**config.mk**
```make
export PLATFORM = asap7
export DESIGN_NAME = branch_resolve_unit
export DESIGN_NICKNAME = d
export VERILOG_FILES = /design/src/rtl/branch_resolve_unit_pkg.sv /design/src/rtl/branch_resolve_unit_bht_2bit.sv /design/src/rtl/branch_resolve_unit.sv
export SDC_FILE = /design/constraint.sdc
export NUM_CORES = 1
export LEC_CHECK = 0
export ABC_AREA = 0
export ABC_CLOCK_PERIOD_IN_PS = 1390
export BUFFER_PORTS_ARGS = -buffer_cell BUFx3_ASAP7_75t_R
export CAP_MARGIN = 0
export CORE_ASPECT_RATIO = 0.75
export CORE_MARGIN = 2
export CORE_UTILIZATION = 64
export CORNER = WC
export DETAILED_ROUTE_END_ITERATION = 10
export GPL_ROUTABILITY_DRIVEN = 0
export PLACE_DENSITY = 0.88
export SYNTH_ARGS = -nofsm -noshare
export SYNTH_HDL_FRONTEND = slang
export SYNTH_HIERARCHICAL = 1
export SYNTH_MINIMUM_KEEP_SIZE = 0
export SYNTH_SLANG_ARGS = --single-unit
export TNS_END_PERCENT = 50
```
**constraint.sdc**
```tcl
# times in ps, capacitances in fF
create_clock -name clk -period 1390 [get_ports clk]
set_input_delay 417 -clock clk [delete_from_list [all_inputs] [get_ports clk]]
set_output_delay 417 -clock clk [all_outputs]
set_load 2 [all_outputs]
```
**src/rtl/branch_resolve_unit_pkg.sv**
```systemverilog
// Shared encodings and helpers for the branch resolve unit: branch funct3 codes,
// BHT 2-bit counter states and the flush FSM states.
package branch_resolve_unit_pkg;

    localparam logic [2:0] F3_BEQ  = 3'b000;
    localparam logic [2:0] F3_BNE  = 3'b001;
    localparam logic [2:0] F3_BLT  = 3'b100;
    localparam logic [2:0] F3_BGE  = 3'b101;
    localparam logic [2:0] F3_BLTU = 3'b110;
    localparam logic [2:0] F3_BGEU = 3'b111;

    typedef enum logic [1:0] {
        SNT = 2'b00,
        WNT = 2'b01,
        WT  = 2'b10,
        ST  = 2'b11
    } bht_ctr_e;

    typedef enum logic {
        IDLE  = 1'b0,
        FLUSH = 1'b1
    } brs_state_e;

    // 010 and 011 carry no branch meaning and are treated as non-branches.
    function automatic logic f3_is_legal(input logic [2:0] f3);
        return (f3 != 3'b010) && (f3 != 3'b011);
    endfunction

    function automatic logic f3_taken(input logic [2:0] f3, input logic eq,
                                      input logic lt, input logic ltu);
        logic result;
        result = 1'b0;
        case (f3)
            F3_BEQ:  result = eq;
            F3_BNE:  result = !eq;
            F3_BLT:  result = lt;
            F3_BGE:  result = !lt;
            F3_BLTU: result = ltu;
            F3_BGEU: result = !ltu;
            default: result = 1'b0;
        endcase
        return result;
    endfunction

    function automatic bht_ctr_e ctr_update(input bht_ctr_e cur, input logic taken);
        bht_ctr_e result;
        result = cur;
        if (taken && (cur != ST)) begin
            result = bht_ctr_e'(cur + 2'd1);
        end else if (!taken && (cur != SNT)) begin
            result = bht_ctr_e'(cur - 2'd1);
        end
        return result;
    endfunction

endpackage

```
**src/rtl/branch_resolve_unit_bht_2bit.sv**
```systemverilog
// Branch history table of 2-bit saturating counters: asynchronous read for fetch,
// synchronous update from MEM, reset to weakly-not-taken.
module bht_2bit
    import branch_resolve_unit_pkg::*;
#(
    parameter int DEPTH = 16,
    parameter int IDX_W = 4
) (
    input  logic             clk,
    input  logic             rst,
    input  logic [IDX_W-1:0] i_rd_idx,
    output logic [1:0]       o_rd_ctr,
    input  logic             i_wr_en,
    input  logic [IDX_W-1:0] i_wr_idx,
    input  logic             i_wr_taken
);

    bht_ctr_e r_table [DEPTH];

    always_ff @(posedge clk) begin
        if (rst) begin
            for (int i = 0; i < DEPTH; i++) begin
                r_table[i] <= WNT;
            end
        end else if (i_wr_en) begin
            r_table[i_wr_idx] <= ctr_update(r_table[i_wr_idx], i_wr_taken);
        end
    end

    // Read sees the pre-update value when the write targets the same entry.
    assign o_rd_ctr = r_table[i_rd_idx];

endmodule

```
**src/rtl/branch_resolve_unit.sv**
```systemverilog
// MEM-stage branch resolution: evaluates the branch, checks the fetch prediction,
// issues a registered redirect plus a timed flush, and trains the BHT.
module branch_resolve_unit
    import branch_resolve_unit_pkg::*;
#(
    parameter int PC_W         = 9,
    parameter int BHT_DEPTH    = 16,
    parameter int FLUSH_CYCLES = 2
) (
    input  logic            clk,
    input  logic            rst,
    input  logic            br_valid_mem,
    input  logic [PC_W-1:0] pc_mem,
    input  logic [PC_W-1:0] offset_mem,
    input  logic [2:0]      branch_funct3_mem,
    input  logic            pred_taken_mem,
    input  logic            eq,
    input  logic            lt,
    input  logic            ltu,
    input  logic [PC_W-1:0] lookup_pc,
    output logic            lookup_taken,
    output logic            redirect_valid,
    output logic [PC_W-1:0] redirect_pc,
    output logic            flush,
    output logic            busy,
    output logic [15:0]     mispredict_cnt
);

    localparam int IDX_W = $clog2(BHT_DEPTH);
    localparam int CNT_W = $clog2(FLUSH_CYCLES + 1);

    brs_state_e      r_state;
    brs_state_e      w_state_next;
    logic [CNT_W-1:0] r_flush_cnt;
    logic [CNT_W-1:0] w_flush_cnt_next;

    logic            r_redirect_valid;
    logic [PC_W-1:0] r_redirect_pc;
    logic [15:0]     r_mispredict_cnt;

    logic            w_busy;
    logic            w_accept;
    logic            w_legal;
    logic            w_taken;
    logic            w_mispredict;
    logic [PC_W-1:0] w_target;
    logic [PC_W-1:0] w_fallthrough;
    logic [1:0]      w_lookup_ctr;
    logic            w_unused_lookup;

    assign w_busy        = (r_state == FLUSH);
    assign w_accept      = br_valid_mem && !w_busy;
    assign w_legal       = f3_is_legal(branch_funct3_mem);
    assign w_taken       = f3_taken(branch_funct3_mem, eq, lt, ltu);
    assign w_mispredict  = w_accept && w_legal && (w_taken != pred_taken_mem);
    assign w_target      = pc_mem + offset_mem;
    assign w_fallthrough = pc_mem + PC_W'(1);

    bht_2bit #(
        .DEPTH (BHT_DEPTH),
        .IDX_W (IDX_W)
    ) u_bht (
        .clk        (clk),
        .rst        (rst),
        .i_rd_idx   (lookup_pc[IDX_W-1:0]),
        .o_rd_ctr   (w_lookup_ctr),
        .i_wr_en    (w_accept && w_legal),
        .i_wr_idx   (pc_mem[IDX_W-1:0]),
        .i_wr_taken (w_taken)
    );

    assign lookup_taken    = w_lookup_ctr[1];
    assign w_unused_lookup = ^{lookup_pc[PC_W-1:IDX_W], w_lookup_ctr[0]};

    always_ff @(posedge clk) begin
        if (rst) begin
            r_state     <= IDLE;
            r_flush_cnt <= '0;
        end else begin
            r_state     <= w_state_next;
            r_flush_cnt <= w_flush_cnt_next;
        end
    end

    // The down-counter is loaded so FLUSH lasts exactly FLUSH_CYCLES cycles.
    always_comb begin
        w_state_next     = r_state;
        w_flush_cnt_next = r_flush_cnt;
        case (r_state)
            IDLE: begin
                if (w_mispredict) begin
                    w_state_next     = FLUSH;
                    w_flush_cnt_next = CNT_W'(FLUSH_CYCLES - 1);
                end
            end
            FLUSH: begin
                if (r_flush_cnt == '0) begin
                    w_state_next = IDLE;
                end else begin
                    w_flush_cnt_next = r_flush_cnt - 1'b1;
                end
            end
            default: w_state_next = IDLE;
        endcase
    end

    always_ff @(posedge clk) begin
        if (rst) begin
            r_redirect_valid <= 1'b0;
            r_redirect_pc    <= '0;
            r_mispredict_cnt <= '0;
        end else begin
            r_redirect_valid <= w_mispredict;
            if (w_mispredict) begin
                r_redirect_pc <= w_taken ? w_target : w_fallthrough;
                if (r_mispredict_cnt != 16'hFFFF) begin
                    r_mispredict_cnt <= r_mispredict_cnt + 16'd1;
                end
            end
        end
    end

    assign redirect_valid = r_redirect_valid;
    assign redirect_pc    = r_redirect_pc;
    assign flush          = w_busy;
    assign busy           = w_busy;
    assign mispredict_cnt = r_mispredict_cnt;

endmodule

```
==> flow_summary.ini, run 1 <==
[floorplanning]
core_area_sq_um = 97.2
die_w_um = 15.7
initial_core_util = 0.672
die_h_um = 12.8
ios = 66
dieArea_sq_um = 200
rows = 31

[worst_hold_path]
holdPathStages = 1
hold_end = mispredict_cnt[8]
hold_start = mispredict_cnt[8]
hp-class = flop to flop

[critical_path]
crit_type = input port to output pin
r2r_end = mispredict_cnt[7]
cp-start-kind = input port
arrival_ps = 672
crit_fanout = 14
r2r_slack_ps = 808
critical_path.endpoint_type = output pin
crit_required_ps = 973
worstRegToRegCells = 7
timing.rr.start = mispredict_cnt[1]

[final_layout]
final_util = 0.722
area_delta_synth_final_pct = 7.43
antenna_cells = 0
drive_above_1_share = 0.383
design_area_sq_um = 70.2
fin_cells = 670
fin_nets = 641

[power]
p_leak_nw = 910
ir_worst_vdd_v = 0.000460
combPwrFrac = 0.270
p_int_w = 0.0000687
switching_share = 0.291
power.switching_w = 0.0000286
power.density_nw_per_um2 = 1400
power_frac_seq = 0.444
clock_power_share = 0.286

[cts]
cts_setup_buffers = 0
clock_sinks = 61
cts_max_path_buffers = 2
hold_buffers = 0
htreeDepth = 3
path_clk_slew_ps = 30
cts_resized = 0
cts_tree = built
numCtsBuffers = 9
clkLatencyLatePin_ps = 91
clockRootBuffer = BUFx4

[logic_synthesis]
syn_area_sq_um = 65.3
syn_inst = 573
syn_nets = 610
syn_area_per_cell_sq_um = 0.114
yosys_warnings = 33

[detailed_routing]
totalWireLength_um = 1290
wl_per_cell_um = 1.93
vias = 5004
first_pass_iters = 4
dr.first_iter.drc_count = 192
route.antenna.remaining_nets = 0
drc = 0
viasPerCell = 7.47

[timing]
setup-violations-final = 0
hold_viol = 0
worst_pin_slew_ps = 221
whs_ps = 86.9
fin_skew_ps = 6.39
maxSlewHeadroom = 0.308
finalCritPeriodShare = 0.783
tns_ps = 0
period_needed_ps = 1089
rsz0062_at_grt = false
maxSlewViolCount = 0
fmax_mhz = 919

[place]
portBuffers = 60
place_inst = 655
placed_area_sq_um = 68.7
hpwl_um = 980

[grt]
grt_usage = 0.0784
first_global_vias = 4509
grt_max_degree = 42
overflow = 0
grt_pass1_wl_um = 2070

[outcome]
outcome = complete, no violations

[flow_run]
maxCapViolCount = 0
## per-layer routing
| layer | track usage | part of all wire | vias up | routed length [um] |
|---|---|---|---|---|
| M3 | 0.152 | 0.47 | 392 | 602 |
| M1 | - | - | 1992 | - |
| M4 | 0.0276 | 0.13 | 56 | 172 |
| M2 | 0.176 | 0.36 | 2562 | 471 |
| M5 | 0.0258 | 0.036 | 2 | 47 |
| M6 | 0 | 0 | 0 | 0 |
| M7 | 0 | 0 | - | 0 |
## worst max-delay path by stage
stage | from | end | slack, ps
finish | lookup_pc[0] | lookup_taken | 301
global route | lookup_pc[0] | lookup_taken | 291
CTS | lookup_pc[0] | lookup_taken | 301
detailed placement | lookup_pc[0] | lookup_taken | 301
global placement | lookup_pc[0] | lookup_taken | 307
floorplan | lookup_pc[0] | lookup_taken | 305
## registers in the layout (all words and copies together), names as in the netlist
name and count:
u_bht/r_table 32, r_flush_cnt 2, redirect_pc 9, busy 1, mispredict_cnt 16, redirect_valid 1
## per-stage QoR
stage	worst slack (ps)	power (W)
2_1_floorplan	305	0.0000680
3_3_place_gp	307	0.0000711
3_5_place_dp	301	0.0000715
4_1_cts	301	0.0000982
5_1_grt	291	0.000101
6_report	301	0.0000982
## power groups by stage
stage	combinational [W]	sequential [W]	clock, W
2_1_floorplan	0.0000229	0.0000451	0
3_3_place_gp	0.0000259	0.0000452	0
3_5_place_dp	0.0000263	0.0000452	0
4_1_cts	0.0000264	0.0000436	0.0000282
5_1_grt	0.0000276	0.0000437	0.0000296
6_report	0.0000265	0.0000436	0.0000280
## placed cells by master, fill, tap and decap left out, types with 3 or more instances in the layout
master and count:
NOR3x1 4, XNOR2x2 19, AND2x2 28, BUFx4 9
OA211x2 36, AO32x1 7, AO21x2 10, MAJx2 4
BUFx3 60, XOR2x2 3, NAND3x1 4, AO21x1 20
OA21x2 25, OA33x2 4, OAI21x1 4, AND3x1 30
OR5x1 3, INVx3 3, OR2x2 10, AOI21x1 4
OA31x2 9, AND4x1 8, NAND2x1 44, NOR2x1 12
OR3x1 47, DFFHQNx1 61, OR4x1 12, INVx1 109
## cell type report
class                   instances  area (sq um)
repair buffers                 60          5.25
fillers                       520          27.0
well taps                      62          1.81
flip-flops and latches         61          17.8
clock buffers                  12          1.27
clock inverters                 3         0.248
inverters                     110          4.84
multi-input cells             362          39.0
## critical path: stages
cell     delay, ps
BUFx3           41
NAND2x1         20
OA211x2         57
OR3x1           46
AND3x1          25
OR2x2           34
BUFx3           29
Note: power is estimated with default switching activity, not from simulation.
==> inputs of run 2 (changes only) <==
Settings changed: ABC_CLOCK_PERIOD_IN_PS 1390 to 1055, CORE_UTILIZATION 64 to 59, PLACE_DENSITY 0.88 to 0.82.
Clock period 1390 ps to 1055 ps, I/O delays scaled along.
==> run 2 against run 1 <==
Clock skew up 0.29 ps. Clock-buffer cell count up 3. Non-clock buffer count up 1. Cell count up 0.90%. Register-to-register slack worse by 330 ps. Design area up 1.0%. Clock power up 68%. Sequential cell count unchanged. Critical path depth unchanged. Hold slack worse by 0.85 ps. Sequential power up 32%. Via count up 0.58%. Critical path type unchanged. Largest cell class unchanged.
==> flow_summary.ini, run 2 (synthesized netlist as in run 1, its figures left out) <==
[outcome]
outcome = complete, no violations

[timing]
setup-violations-final = 0
finalCritPeriodShare = 0.837
maxSlewViolCount = 0
fin_ws_ps = 172
rsz0062_at_grt = false
maxSlewHeadroom = 0.255
fmax_mhz = 1130
fin_skew_ps = 6.68
period_needed_ps = 883
worst_pin_slew_ps = 238
hold_viol = 0
tns_ps = 0

[detailed_routing]
dr.first_iter.drc_count = 123
viasPerCell = 7.45
vias = 5033
drc = 0
wl_per_cell_um = 1.99
totalWireLength_um = 1350
route.antenna.remaining_nets = 0
dr_wl_m4_um = 163
first_pass_iters = 6
wl_m2_um = 534
wl_m3_um = 617

[final_layout]
area_delta_synth_final_pct = 8.54
mostFrequentLayoutCells = INVx1, DFFHQNx1, BUFx3
final_common_cell = INVx1
antenna_cells = 0
drive_above_1_share = 0.385
final_util = 0.658
top_register = u_bht/r_table
fin_nets = 642
largest_reg_flops = 32
filler_cell_count = 598

[grt]
grt_max_degree = 42
grt_usage = 0.0752
first_global_vias = 4542
grt_pass1_wl_um = 2160
overflow = 0

[critical_path]
critical_path.endpoint_type = output pin
arrival_ps = 567
cp-start-kind = input port
crit_fanout = 14
crit_required_ps = 739
crit_type = input port to output pin

[worst_hold_path]
hp-class = flop to flop

[flow_run]
maxCapViolCount = 0

[power]
combPwrFrac = 0.249
switching_share = 0.272
p_leak_nw = 923
clock_power_share = 0.338
power.density_nw_per_um2 = 1960
power.switching_w = 0.0000379
ir_worst_vdd_v = 0.000966
p_int_w = 0.000100
power_frac_seq = 0.412

[cts]
hold_buffers = 0
cts_tree = built
clkLatencyLatePin_ps = 90
path_clk_slew_ps = 31
clockRootBuffer = BUFx4
clock_sinks = 61
cts_setup_buffers = 0
htreeDepth = 3
numCtsBuffers = 9
cts_max_path_buffers = 2
cts_resized = 0

[floorplanning]
ios = 66
die_h_um = 13.1
initial_core_util = 0.606
die_w_um = 16.2
dieArea_sq_um = 212
rows = 33
core_area_sq_um = 108

[place]
portBuffers = 60
hpwl_um = 1020
post-place-ws_ps = 172
## run 2: critical path, cell delays in order
cell	delay, ps
BUFx3	40
NAND2x1	19
OA211x2	57
OR3x1	46
AND3x1	25
OR2x2	33
BUFx3	29
## run 2: cell type report
type                       instances  area [sq um]  share of cell area
sequential                        61          17.8               0.251
inverter                         110          4.84              0.0682
multi-input combinational        362          39.0               0.550
clock inverter                     1        0.0729             0.00103
clock buffer                      15          1.98              0.0280
tap                               66          1.92              0.0271
timing repair buffer              61          5.32              0.0750
## run 2: routing by layer
metal	track usage	part of all wire
M7	0	0
M6	0	0
M5	0.0179	0.022
M4	0.0232	0.12
M3	0.141	0.46
M2	0.183	0.40
## run 2: worst paths after layout
| kind | startpoint | to | slack (ps) | cells after the start |
|---|---|---|---|---|
| worst max-delay path | lookup_pc[0] | lookup_taken | 172 | 7 |
| worst min-delay path | mispredict_cnt[8] | mispredict_cnt[8] | 86 | 1 |
| worst max register to register | mispredict_cnt[1] | mispredict_cnt[7] | 474 | 7 |
| worst min register to register | mispredict_cnt[8] | mispredict_cnt[8] | 86 | 1 |
## run 2: through the flow
| stage | hold slack, ps | cells | total power (W) | cell area, sq um |
|---|---|---|---|---|
| global route | 92.2 | 676 | 0.000143 | 70.9 |
| finish | 86.0 | 676 | 0.000139 | 70.9 |
| floorplan | 80.9 | 573 | 0.0000893 | 65.3 |
| global placement | 83.7 | 660 | 0.0000936 | 68.9 |
| detailed placement | 86.4 | 660 | 0.0000941 | 68.9 |
| CTS | 86.7 | 676 | 0.000139 | 70.9 |
## run 2: power groups by stage
stage / sequential, W / clock (W) / combinational, W
4_1_cts: 0.0000574 / 0.0000472 / 0.0000347
3_5_place_dp: 0.0000595 / 0 / 0.0000346
5_1_grt: 0.0000574 / 0.0000493 / 0.0000363
6_report: 0.0000574 / 0.0000471 / 0.0000347
2_1_floorplan: 0.0000593 / 0 / 0.0000300
3_3_place_gp: 0.0000594 / 0 / 0.0000342
